`src/rtl/display_mode_ctrl_if.sv`:
```
// Key, vsync and display-select bundle between the key pins,
// the display multiplexer and display_mode_ctrl.
interface display_mode_ctrl_if;
  logic       key_next_n;
  logic       key_prev_n;
  logic       key_auto_n;
  logic       vs_in;
  logic [1:0] mode_sel;
  logic       mode_pending;
  logic       out_blank;
  logic       auto_on;

  modport master (
    output key_next_n,
    output key_prev_n,
    output key_auto_n,
    output vs_in,
    input  mode_sel,
    input  mode_pending,
    input  out_blank,
    input  auto_on
  );

  modport slave (
    input  key_next_n,
    input  key_prev_n,
    input  key_auto_n,
    input  vs_in,
    output mode_sel,
    output mode_pending,
    output out_blank,
    output auto_on
  );
endinterface

```
`src/rtl/display_mode_ctrl.sv`:
```
// Frame-synchronous display-source sequencer: debounced keys,
// vsync-aligned mode switching and post-switch blanking.
module display_mode_ctrl #(
  parameter int NUM_MODES    = 3,
  parameter int DEBOUNCE_CNT = 500000,
  parameter int BLANK_FRAMES = 1,
  parameter int AUTO_FRAMES  = 120
) (
  input logic               vga_clk,
  input logic               sys_rst_n,
  display_mode_ctrl_if.slave bus
);
  localparam int DCW = $clog2(DEBOUNCE_CNT);
  localparam int AFW = AUTO_FRAMES > 1 ? $clog2(AUTO_FRAMES) : 1;
  localparam int BFW = BLANK_FRAMES > 1 ? $clog2(BLANK_FRAMES) : 1;

  typedef enum logic [1:0] {IDLE, PENDING, BLANK} state_t;

  logic [2:0]     key_raw;
  logic [2:0]     sync1, sync2, stable, press;
  logic [DCW-1:0] dcnt [3];

  logic           vs_q, fs;
  logic           auto_q, auto_step, key_step;
  logic           do_next, do_prev;
  logic [AFW-1:0] fcnt;
  logic [1:0]     target_q, target_nxt;

  state_t         state_q, state_d;
  logic [1:0]     mode_q, mode_d;
  logic           blank_q, blank_d;
  logic           pend_q;
  logic [BFW-1:0] bcnt_q, bcnt_d;

  assign key_raw = {bus.key_auto_n, bus.key_prev_n, bus.key_next_n};

  // index 0 next, 1 prev, 2 auto
  always_ff @(posedge vga_clk) begin
    if (!sys_rst_n) begin
      sync1  <= '1;
      sync2  <= '1;
      stable <= '1;
      press  <= '0;
      for (int i = 0; i < 3; i++) dcnt[i] <= '0;
    end else begin
      sync1 <= key_raw;
      sync2 <= sync1;
      for (int i = 0; i < 3; i++) begin
        press[i] <= 1'b0;
        if (sync2[i] == stable[i]) begin
          dcnt[i] <= '0;
        end else if (dcnt[i] == DCW'(DEBOUNCE_CNT - 1)) begin
          stable[i] <= sync2[i];
          dcnt[i]   <= '0;
          press[i]  <= ~sync2[i];
        end else begin
          dcnt[i] <= dcnt[i] + 1'b1;
        end
      end
    end
  end

  assign fs        = vs_q & ~bus.vs_in;
  assign key_step  = press[0] ^ press[1];
  assign auto_step = auto_q & fs & (fcnt == AFW'(AUTO_FRAMES - 1));
  assign do_next   = key_step ? press[0] : auto_step;
  assign do_prev   = key_step & press[1];

  always_comb begin
    target_nxt = target_q;
    if (do_next)
      target_nxt = (target_q == 2'(NUM_MODES - 1)) ? 2'd0 : target_q + 2'd1;
    else if (do_prev)
      target_nxt = (target_q == 2'd0) ? 2'(NUM_MODES - 1) : target_q - 2'd1;
  end

  always_ff @(posedge vga_clk) begin
    if (!sys_rst_n) begin
      vs_q     <= 1'b1;
      auto_q   <= 1'b0;
      fcnt     <= '0;
      target_q <= '0;
    end else begin
      vs_q     <= bus.vs_in;
      auto_q   <= auto_q ^ press[2];
      target_q <= target_nxt;
      if ((press[2] & auto_q) | key_step)
        fcnt <= '0;
      else if (auto_q & fs)
        fcnt <= auto_step ? '0 : fcnt + 1'b1;
    end
  end

  always_comb begin
    state_d = state_q;
    mode_d  = mode_q;
    blank_d = blank_q;
    bcnt_d  = bcnt_q;
    unique case (state_q)
      IDLE: begin
        if (target_nxt != mode_q) state_d = PENDING;
      end
      PENDING: begin
        if (fs && target_q != mode_q) begin
          mode_d = target_q;
          if (BLANK_FRAMES > 0) begin
            blank_d = 1'b1;
            bcnt_d  = '0;
            state_d = BLANK;
          end else begin
            state_d = IDLE;
          end
        end else if (target_nxt == mode_q) begin
          state_d = IDLE;
        end
      end
      BLANK: begin
        // the fs that ends blanking never switches; a new request waits
        if (fs) begin
          if (bcnt_q == BFW'(BLANK_FRAMES - 1)) begin
            blank_d = 1'b0;
            state_d = (target_nxt != mode_q) ? PENDING : IDLE;
          end else begin
            bcnt_d = bcnt_q + 1'b1;
          end
        end
      end
      default: state_d = IDLE;
    endcase
  end

  always_ff @(posedge vga_clk) begin
    if (!sys_rst_n) begin
      state_q <= IDLE;
      mode_q  <= '0;
      blank_q <= 1'b0;
      bcnt_q  <= '0;
      pend_q  <= 1'b0;
    end else begin
      state_q <= state_d;
      mode_q  <= mode_d;
      blank_q <= blank_d;
      bcnt_q  <= bcnt_d;
      pend_q  <= (state_d != IDLE);
    end
  end

  assign bus.mode_sel     = mode_q;
  assign bus.mode_pending = pend_q;
  assign bus.out_blank    = blank_q;
  assign bus.auto_on      = auto_q;
endmodule

```
`src/flat_wrapper.sv`:
```
// flat-port wrapper written by rule: the top's interface ports become plain ports
module display_mode_ctrl_flat 
#(
  parameter int NUM_MODES    = 3,
  parameter int DEBOUNCE_CNT = 500000,
  parameter int BLANK_FRAMES = 1,
  parameter int AUTO_FRAMES  = 120
)
  (vga_clk, sys_rst_n, bus_key_next_n, bus_key_prev_n, bus_key_auto_n, bus_vs_in, bus_mode_sel, bus_mode_pending, bus_out_blank, bus_auto_on);
  display_mode_ctrl_if bus_i ();
  input logic vga_clk;
  input logic sys_rst_n;
  input wire logic [$bits(bus_i.key_next_n)-1:0] bus_key_next_n;
  input wire logic [$bits(bus_i.key_prev_n)-1:0] bus_key_prev_n;
  input wire logic [$bits(bus_i.key_auto_n)-1:0] bus_key_auto_n;
  input wire logic [$bits(bus_i.vs_in)-1:0] bus_vs_in;
  output wire logic [$bits(bus_i.mode_sel)-1:0] bus_mode_sel;
  output wire logic [$bits(bus_i.mode_pending)-1:0] bus_mode_pending;
  output wire logic [$bits(bus_i.out_blank)-1:0] bus_out_blank;
  output wire logic [$bits(bus_i.auto_on)-1:0] bus_auto_on;
  assign bus_i.key_next_n = bus_key_next_n;
  assign bus_i.key_prev_n = bus_key_prev_n;
  assign bus_i.key_auto_n = bus_key_auto_n;
  assign bus_i.vs_in = bus_vs_in;
  assign bus_mode_sel = bus_i.mode_sel;
  assign bus_mode_pending = bus_i.mode_pending;
  assign bus_out_blank = bus_i.out_blank;
  assign bus_auto_on = bus_i.auto_on;
  display_mode_ctrl #(.NUM_MODES(NUM_MODES), .DEBOUNCE_CNT(DEBOUNCE_CNT), .BLANK_FRAMES(BLANK_FRAMES), .AUTO_FRAMES(AUTO_FRAMES)) u_core (.vga_clk(vga_clk), .sys_rst_n(sys_rst_n), .bus(bus_i));
endmodule
```
`config.mk`:
```
export PLATFORM = asap7
export DESIGN_NAME = display_mode_ctrl_flat
export DESIGN_NICKNAME = d
export VERILOG_FILES = /design/src/rtl/display_mode_ctrl_if.sv /design/src/rtl/display_mode_ctrl.sv /design/src/flat_wrapper.sv
export SDC_FILE = /design/constraint.sdc
export NUM_CORES = 1
export LEC_CHECK = 0
export ABC_AREA = 1
export BUFFER_PORTS_ARGS = -buffer_cell BUFx4_ASAP7_75t_R
export CORE_ASPECT_RATIO = 0.8
export CORE_MARGIN = 1
export CORE_UTILIZATION = 60
export CORNER = BC
export CTS_CLUSTER_SIZE = 28
export DETAILED_ROUTE_END_ITERATION = 8
export GPL_TIMING_DRIVEN = 0
export PLACE_DENSITY = 0.84
export SYNTH_ARGS = -nofsm -noshare
export SYNTH_HDL_FRONTEND = slang
export SYNTH_SLANG_ARGS = --single-unit
```
`constraint.sdc`:
```
# times in ps, capacitances in fF
create_clock -name vga_clk -period 440 [get_ports vga_clk]
set_clock_uncertainty 5 [all_clocks]
set_input_delay 66 -clock vga_clk [delete_from_list [all_inputs] [get_ports vga_clk]]
set_output_delay 66 -clock vga_clk [all_outputs]
set_load 5 [all_outputs]
```
Word level (Yosys, flattened, before mapping)
Memory sizes are Yosys's and may differ from the RTL's. Cells that the tools add are included.

Register bits after elaboration: 30. RAM bits: 57. Output and inout port bits: 5. Memories: 1.

Memory list: u_core.dcnt (words 3, width 19, rd ports 3, clocked after memory_dff 0, write ports 3, RTL line display_mode_ctrl.sv:21) `logic [DCW-1:0] dcnt [3];`.

Equal/unequal tests: 16. Muxes and demuxes: 64. Bitwise logic cells: 28. Reductions and logical operators: 15. Add/subtract/negate cells: 7.

Operators with widths (count): 19-bit 2-to-1 mux (9); 19-bit by 1-bit adder with 19-bit output, second input constant (3); 19-bit equality test, second input constant (3); 1-bit 2-to-1 mux (42); 2-bit 2-to-1 mux (9); 1-bit NOT (11); 1-bit bitwise OR (10); 3-bit OR reduction (3); 2-bit AND reduction (4); 7-bit by 1-bit adder with 7-bit output, second input constant (1); 7-bit equality test, second input constant (1); 7-bit 2-to-1 mux (1); 2-bit case mux with 3 select lines (1); 1-bit bitwise AND (5); 2-bit equality test, second input constant (2); 2-bit zero test (2); 2-bit by 1-bit inequality test with 1-bit output, second input constant (2); 2-bit inequality test (2); 1-bit case mux with 2 select lines (2); 4-bit AND reduction (1); 2-bit nonzero test (2); 1-bit equality test (3); 3-bit AND reduction (1); 2-bit by 1-bit adder with 2-bit output, second input constant (1); 8 further kinds (9).

Logic depth before layout (Yosys ltp)
Gate-level depths: netlist (run 1).

Depth after elaboration: 12. Depth in mapped cells: 11. Depth with buffers taken out: 11.

Least setup slack after synthesis (run 1)
OpenSTA, ideal clock, no wires.

Path type: input to register. Start: input port bus_vs_in. End: register u_core.fcnt[4]. Cell stages on the path: 9. Data required time: 419.7 ps. Slack: 230.4 ps. Data arrival time: 189.3 ps. Path buffers: 0. Path through: NOR2x1 -> NAND2x1 -> NOR2x1 -> NAND2x1 -> NOR2x1 -> INVx2 -> NOR2x1 -> INVx1 -> AND3x1.

Word-level cells in the longest chain between the ends: 5.

Ends and longest elaborated chain: from (decl) (RTL line flat_wrapper.sv:16) `input wire logic [$bits(bus_i.vs_in)-1:0] bus_vs_in;`; 1-bit NOT * (RTL line display_mode_ctrl.sv:63) `assign fs = vs_q & ~bus.vs_in;`; 1-bit bitwise AND * (RTL line display_mode_ctrl.sv:63); 1-bit bitwise AND * (RTL line display_mode_ctrl.sv:65, display_mode_ctrl.sv:89); 1-bit bitwise AND (RTL line display_mode_ctrl.sv:65) `assign auto_step = auto_q & fs & (fcnt == AFW'(AUTO_FRAMES - 1));`; 7-bit 2-to-1 mux (RTL line display_mode_ctrl.sv:90) `fcnt <= auto_step ? '0 : fcnt + 1'b1;`; to (signal assigned) (RTL line display_mode_ctrl.sv:90); to (decl) (RTL line display_mode_ctrl.sv:26) `logic [AFW-1:0] fcnt;`.

Mark *: on every way between the ends. The rest lies on a longest branch, timed or not. A chain may end at the register's enable or synchronous reset.

Worst setup path in the final report (run 1)
Start: register u_core.mode_q[0] (netlist: u_core.bus.mode_sel[0]). End: output port bus_mode_sel[0].

RTL lines: from (decl) (RTL line display_mode_ctrl.sv:30) `logic [1:0] mode_q, mode_d;`; from (signal assigned) (RTL line display_mode_ctrl.sv:141) `mode_q <= mode_d;`; to (decl) (RTL line flat_wrapper.sv:17) `output wire logic [$bits(bus_i.mode_sel)-1:0] bus_mode_sel;`.

No word-level cell between the ends.

==> results.yml, run 1 <==
run_status:
  outcome: "finished, final reports clean"
critical_path:
  crit_type: "reg2out"
  arrival_ps: 143
  critPathLaunchType: "register"
  ff2ff_path_depth: 7
  reg2reg_slack_ps: 237
  reg2reg_from: "u_core.dcnt[1][13]"
  worstPathMaxFanout: 4
  setup.worst_path.end_class: "primary output"
  reg2reg_to: "u_core.dcnt[1][9]"
  startpoint: "u_core.bus.mode_sel[0]"
  worstPathRequired_ps: 369
cts:
  postCtsHoldBufs: 0
  clock_latency_ps: 49
  htreeDepth: 3
  cts-resized-gates: 0
  cts_setup_buffers: 0
  ctsRootBufferMaster: "BUFx4"
  cts_tree: "done"
  numCtsBuffers: 9
  path_clk_slew_ps: 19
  clockBufferDepth: 2
  cts_sinks: 86
timing:
  setup_viol: 0
  timing.setup.tns_ps: 0
  tightest_slew_ps: 78.3
  setup_ws_ps: 226
  drv_slew: 0
  finalHoldViolations: 0
  fmax_mhz: 4680
  relSlewSlack: 0.755
  rsz0062_at_grt: "no"
  finalWorstPathRequiredPeriod_ps: 214
  min_period_over_period: 0.486
power:
  irDropWorstVdd_v: 0.00210
  power_density_nw_per_um2: 7730
  swShare: 0.204
  pwr-share-clk: 0.417
  intPower_mw: 0.421
  power_frac_seq: 0.558
  combPwrFrac: 0.025
  switchingPower_mw: 0.108
  power_leakage_nw: 41.4
placed_design:
  gp_congestion: 0.516
  port_buffers: 9
  pre_cts_ws_ps: 201
  place_hpwl_um: 666
global_route:
  grt_pass1_vias: 3695
  grt_max_degree: 14
  grt_pass1_wl_um: 1500
  track_usage: 0.0753
  gr-total-overflow: 0
die:
  die_y_um: 11.2
  io_pins: 11
  num_rows: 33
  start_util: 0.621
  core_um2: 102
  fp.dieW_um: 13.5
  dieArea_um2: 151
detailed_routing:
  dr_total_vias: 3849
  drt_pre_antenna_iters: 3
  drc: 0
  wl_per_cell_um: 1.42
  wl_m2_um: 366
  final_antenna_net_count: 0
  wl_um: 854
  route.m3.wl_um: 414
  first_iter_violations: 94
  m4_length_um: 49
  viasPerCell: 6.42
synth:
  synth_area_leader_cell: "DFFHQNx1"
  yosysMostFrequentCell: "INVx1"
  synth_nets: 516
  ys_seq_area_frac: 0.396
  yosys_warnings: 1
  ys_ff_latch: 86
  syn_area_um2: 63.4
  synthTopCellsByCount: "INVx1 (87), DFFHQNx1 (86), NAND2x1 (76)"
  async_reset_ff_frac: 0
  synth.distinct_cells: 32
  syn_inst: 510
  avgSynthCellArea_um2: 0.124
  yosysTopAreaCellShare: 0.396
  yosys-top-cells-area: "DFFHQNx1 (40%), NAND2x1 (10%), AND3x1 (6.6%)"
  synth_flop_cell: "DFFHQNx1"
final_layout:
  nets: 536
  n_antenna_cell: 0
  area_delta_synth_final_pct: 7.84
  drive_gt1_frac: 0.206
worst_hold_path:
  hold_depth: 1
  min_from: "u_core.sync1[1]"
  min_to: "u_core.sync2[1]"
  hold_path.class: "reg2reg"
run:
  cap_violations: 0
state kept, by name, indices dropped and copies added (netlist names), 2 cells and up:
| signal | cells |
|---|---|
| u_core.stable | 3 |
| u_core.state_q | 2 |
| u_core.press | 3 |
| u_core.fcnt | 7 |
| u_core.target_q | 2 |
| u_core.bus.mode_sel | 2 |
| u_core.dcnt | 57 |
| u_core.sync2 | 3 |
| u_core.sync1 | 3 |
metrics by stage:
stage	hold slack (ps)	instances	power [mW]	area, um2	util
after CTS	23.3	600	0.532	68.4	0.670
after global placement	25.5	585	0.320	66.2	0.649
final	22.9	600	0.529	68.4	0.670
after floorplan	25.4	510	0.317	63.4	-
after global routing	24.4	600	0.540	68.4	0.670
after detailed placement	25.9	585	0.320	66.2	0.649
cells by family after synthesis:
group | Yosys count | synth area share
DFF | 86 | 0.396
buffers and inverters | 102 | 0.0766
xor gates and xnor gates | 10 | 0.0253
AOI/OAI and AO/OA | 61 | 0.106
and+or+nand+nor | 251 | 0.397
layer usage:
metal,share of wire,vias to the layer above,track usage
M1,-,1664,-
M2,0.43,2051,0.168
M3,0.48,111,0.150
M4,0.057,23,0.0242
M5,0.027,0,0.0259
M6,0,0,0
M7,0,-,0
cells in the final DEF (no fill, tap or decap), types with 4 or more instances in the layout:
cell and count:
AND2x2 16, AND3x1 48, AND3x4 8, AND4x1 15, AO21x1 13, AOI21x1 21
BUFx2 4, BUFx4 18, DFFHQNx1 86, INVx1 87, INVx2 10, NAND2x1 76
NAND2x2 7, NAND3x1 6, NOR2x1 34, NOR2x2 9, NOR3x1 5, OA21x2 8
OAI21x1 16, OR2x2 8, OR3x1 4, OR4x1 9, XNOR2x2 4, XOR2x2 6
how the worst max path moves through the flow:
stage | end | cells past startpoint
final | bus_mode_sel[0] | 2
after global routing | bus_mode_sel[0] | 2
after CTS | bus_mode_sel[0] | 2
after detailed placement | u_core.fcnt[4] | 10
after global placement | u_core.fcnt[4] | 10
after floorplan | u_core.fcnt[4] | 9
cell type report:
cell class / count / area, um2
Clock buffer: 14 / 2.06
Buffer: 5 / 0.467
Tap cell: 66 / 1.92
Timing Repair Buffer: 9 / 0.919
Sequential cell: 86 / 25.1
Multi-Input combinational cell: 322 / 33.5
Fill cell: 525 / 33.6
Clock inverter: 1 / 0.0729
Inverter: 97 / 4.39
power groups by stage:
stage	Clock [mW]	Combinational, mW	Sequential (mW)
final	0.221	0.0131	0.295
after global routing	0.231	0.0137	0.295
after CTS	0.224	0.0131	0.295
after detailed placement	0	0.0131	0.307
after global placement	0	0.0129	0.307
after floorplan	0	0.0105	0.307
worst max-delay path: stages, from the launching register on:
cell	delay [ps]
DFFHQNx1	51
INVx1	18
BUFx4	25
Note: power is estimated with default switching activity, not from simulation.
==> inputs of run 2 (changes only) <==
==> constraint.sdc (replaced) <==
# times in ps, capacitances in fF
create_clock -name vga_clk -period 225 [get_ports vga_clk]
set_clock_uncertainty 5 [all_clocks]
set_input_delay 33.75 -clock vga_clk [delete_from_list [all_inputs] [get_ports vga_clk]]
set_output_delay 33.75 -clock vga_clk [all_outputs]
set_load 5 [all_outputs]
==> results.yml, run 2 (synthesis gave the netlist of run 1 again) <==
run_status:
  outcome: "finished, final reports clean"
critical_path:
  reg2reg_to: "u_core.dcnt[1][7]"
  cp_slowest_stage_delay_ps: 51
  worstPathRequired_ps: 260
  crit_type: "reg2reg"
  critPathCapture: "u_core.dcnt[1][7]"
  reg2reg_from: "u_core.dcnt[1][13]"
  crit_top_cell: "NOR2x1"
  worstPathCellList: "NOR2x1 -> INVx2 -> OR4x1 -> NOR2x1 -> AOI21x1 -> BUFx6f -> AND3x1"
  slowest_stage: "DFFHQNx1"
  reg2reg_slack_ps: 21
  ff2ff_path_depth: 7
  critPathLaunchType: "register"
  startpoint: "u_core.dcnt[1][13]"
  arrival_ps: 239
  worstPathMaxFanout: 10
  setup.worst_path.end_class: "register"
global_route:
  track_usage: 0.0756
  grt_pass1_vias: 3711
  grt_max_degree: 14
  grt_pass1_wl_um: 1500
  gr-total-overflow: 0
timing:
  relSlewSlack: 0.756
  rsz0062_at_grt: "no"
  whs_ps: 8.50
  timing.setup.tns_ps: 0
  fmax_mhz: 4910
  drv_slew: 0
  finalHoldViolations: 0
  min_period_over_period: 0.905
  setup_viol: 0
  tightest_slew_ps: 78.2
  finalWorstPathRequiredPeriod_ps: 204
placed_design:
  gp_congestion: 0.516
  place_hpwl_um: 666
  port_buffers: 9
die:
  die_y_um: 11.2
  core_um2: 102
  num_rows: 33
  io_pins: 11
  fp.dieW_um: 13.5
  start_util: 0.621
  dieArea_um2: 151
cts:
  cts_sinks: 86
  ctsRootBufferMaster: "BUFx4"
  clock_latency_ps: 48
  path_clk_slew_ps: 18
  cts-resized-gates: 0
  htreeDepth: 3
  numCtsBuffers: 9
  cts_tree: "done"
  clockBufferDepth: 2
worst_hold_path:
  hold_depth: 4
  hold_path.class: "in2reg"
  min_from: "bus_vs_in"
final_layout:
  layout_common_cells: "INVx1 (87), DFFHQNx1 (86), NAND2x1 (76), AND3x1 (48), NOR2x1 (34)"
  nets: 541
  largest_reg_flops: 57
  drive_gt1_frac: 0.213
  area_delta_synth_final_pct: 8.42
  regMostFlops: "u_core.dcnt"
  n_antenna_cell: 0
  layout_commonest_cell: "INVx1"
  top_regs: "u_core.dcnt (57), u_core.fcnt (7)"
power:
  irDropWorstVdd_v: 0.00412
  pwr-share-clk: 0.416
  intPower_mw: 0.825
  power_frac_seq: 0.557
  combPwrFrac: 0.026
  switchingPower_mw: 0.211
  power_leakage_nw: 41.6
  swShare: 0.204
  power_density_nw_per_um2: 15100
detailed_routing:
  drc: 0
  viasPerCell: 6.39
  final_antenna_net_count: 0
  wl_per_cell_um: 1.41
  first_iter_violations: 96
  wl_um: 855
  drt_pre_antenna_iters: 2
  dr_total_vias: 3865
run:
  cap_violations: 0
## run 2: cell count changes in the layout (fill, tap and decap cells not counted), sizes merged
cell	before	now
BUF	28	33
## run 2: worst min path at each step
stage	to	slack, ps
3_3_place_gp	u_core.sync2[2]	25
2_1_floorplan	u_core.sync2[0]	25
5_1_grt	u_core.vs_q	7
6_report	u_core.vs_q	8
4_1_cts	u_core.press[0]	1
3_5_place_dp	u_core.sync2[0]	26
## run 2: final cells by class
cell class	instances	area [um2]
Buffer	5	0.467
Fill cell	523	33.3
Sequential cell	86	25.1
Timing Repair Buffer	14	1.28
Inverter	97	4.39
Tap cell	66	1.92
Multi-Input combinational cell	322	33.5
Clock buffer	14	2.06
Clock inverter	1	0.0729
## run 2: worst max-delay path: cells and delay by family (launching register included)
| kind | cells | cell delay (ps) |
|---|---|---|
| AO/OA/AOI/OAI | 1 | 38 |
| buffers and inverters | 2 | 37 |
| AND/OR/NAND/NOR | 4 | 62 |
| flip-flops | 1 | 51 |
## run 2: layer usage
metal / wire length, um / vias to the layer above / global-route usage
M7: 0 / - / 0
M6: 0 / 0 / 0
M5: 20 / 0 / 0.0254
M4: 48 / 18 / 0.0234
M3: 416 / 98 / 0.151
M2: 370 / 2075 / 0.169
M1: - / 1674 / -
## run 2: stage by stage
step / total power [mW] / area (um2) / cells / worst slack (ps) / util
after floorplan: 0.620 / 63.4 / 510 / 32.0 / -
after global routing: 1.06 / 68.7 / 605 / 13.6 / 0.674
after detailed placement: 0.625 / 66.2 / 585 / 18.2 / 0.649
after CTS: 1.04 / 68.7 / 604 / 22.9 / 0.673
after global placement: 0.625 / 66.2 / 585 / 20.0 / 0.649
final: 1.04 / 68.7 / 605 / 21.5 / 0.674
## run 2: repair_timing
action                                 CTS  global route
endpoints found under the hold margin    4             1
setup buffers                            0             0
hold buffers                             4             1
## run 2: power by group through the flow
stage	clock network (mW)	registers (mW)	logic, mW
6_report	0.431	0.577	0.0274
5_1_grt	0.452	0.577	0.0287
4_1_cts	0.438	0.577	0.0272
3_5_place_dp	0	0.600	0.0256
3_3_place_gp	0	0.600	0.0253
2_1_floorplan	0	0.600	0.0206
==> inputs of run 3 (changes only) <==
--- a/config.mk
+++ b/config.mk
@@ -15,6 +15,8 @@
 export DETAILED_ROUTE_END_ITERATION = 8
 export GPL_TIMING_DRIVEN = 0
 export PLACE_DENSITY = 0.84
+export RECOVER_POWER = 25
+export SLEW_MARGIN = 10
 export SYNTH_ARGS = -nofsm -noshare
 export SYNTH_HDL_FRONTEND = slang
 export SYNTH_SLANG_ARGS = --single-unit
==> results.yml, run 3 (synthesis gave the netlist of run 1 again) <==
final_layout:
  final_core_util: 0.673
  area_delta_synth_final_pct: 8.23
  top_regs: "u_core.dcnt (57), u_core.fcnt (7)"
  n_antenna_cell: 0
  largest_reg_flops: 57
  fin_cells: 605
  regMostFlops: "u_core.dcnt"
  layout_commonest_cell: "INVx1"
  fillers: 527
  layout_common_cells: "INVx1 (89), DFFHQNx1 (86), NAND2x1 (76), AND3x1 (49), NOR2x1 (35)"
  stdcell_area_um2: 68.6
  drive_gt1_frac: 0.206
  nets: 541
timing:
  tightest_slew_ps: 78.2
  drv_slew: 0
  timing.setup.tns_ps: 0
  min_period_over_period: 0.913
  finalWorstPathRequiredPeriod_ps: 205
  setup_ws_ps: 19.7
  finalHoldViolations: 0
  rsz0062_at_grt: "no"
  setup_viol: 0
  whs_ps: 8.51
  relSlewSlack: 0.756
  fmax_mhz: 4870
die:
  io_pins: 11
  start_util: 0.621
  die_y_um: 11.2
  fp.dieW_um: 13.5
  dieArea_um2: 151
  num_rows: 33
  core_um2: 102
cts:
  cts-resized-gates: 0
  clockBufferDepth: 2
  htreeDepth: 3
  clock_latency_ps: 48
  ctsRootBufferMaster: "BUFx4"
  cts_tree: "done"
  numCtsBuffers: 9
  cts_setup_buffers: 0
  cts_sinks: 86
  path_clk_slew_ps: 18
detailed_routing:
  final_antenna_net_count: 0
  wl_m2_um: 370
  top_layer: "M5"
  wl_per_cell_um: 1.41
  viasPerCell: 6.39
  drt_pre_antenna_iters: 2
  dr_total_vias: 3864
  route.m3.wl_um: 416
  drc: 0
  first_iter_violations: 94
  m4_length_um: 49
  wl_um: 856
placed_design:
  dpl-instance-area_um2: 66.2
  gp_congestion: 0.516
  placedCellCount: 585
  pre_cts_ws_ps: 18.2
  place_hpwl_um: 666
  port_buffers: 9
global_route:
  grt_max_degree: 14
  track_usage: 0.0756
  grt_pass1_wl_um: 1500
  gr-total-overflow: 0
  grt_pass1_vias: 3711
critical_path:
  critPathLaunchType: "register"
  worstPathMaxFanout: 10
  crit_type: "reg2reg"
  setup.worst_path.end_class: "register"
  worstPathRequired_ps: 260
  arrival_ps: 241
worst_hold_path:
  hold_path.class: "in2reg"
power:
  power_leakage_nw: 41.5
  irDropWorstVdd_v: 0.00412
  power_density_nw_per_um2: 15100
  finalPower_mw: 1.04
run:
  cap_violations: 0
run_status:
  outcome: "finished, final reports clean"
==> run 3: critical path: stages, from the launching register on <==
cell	delay [ps]
DFFHQNx1	50
NOR2x2	15
AND2x4	19
AND3x1	18
AOI21x1	39
BUFx6f	27
AND3x1	20
==> run 3: timing repair <==
action                                 4_1_cts  5_1_grt
endpoints found under the hold margin        4        1
hold buffers                                 4        1
setup endpoints to repair                    0        0
==> run 3: layer usage <==
layer | global-route usage | vias to the layer above
M1 | - | 1674
M2 | 0.169 | 2067
M3 | 0.151 | 103
M4 | 0.0234 | 20
M5 | 0.0254 | 0
M6 | 0 | 0
M7 | 0 | -
==> run 3: path summary, 6_finish.rpt <==
path	endpoint	cells after the start	startpoint	slack [ps]
worst max-delay path	u_core.dcnt[1][7]	6	u_core.dcnt[1][0]	20
worst min-delay path	u_core.vs_q	4	bus_vs_in	9
worst max register to register	u_core.dcnt[1][7]	6	u_core.dcnt[1][0]	20
worst min register to register	u_core.sync2[1]	1	u_core.sync1[1]	23
==> run 3: layout make-up <==
cell class                 instances  area [um2]  area share
multi-input combinational        322        33.4       0.487
sequential                        86        25.1       0.365
inverter                          97        4.36      0.0635
clock buffer                      14        2.06      0.0300
tap                               66        1.92      0.0280
timing repair buffer              14        1.28      0.0187
buffer                             5       0.452     0.00659
clock inverter                     1      0.0729     0.00106
==> run 3: report_power, final <==
part | internal [mW] | switching (mW)
logic | 0.0123 | 0.0148
registers | 0.575 | 0.00241
clock network | 0.238 | 0.194
total | 0.825 | 0.211
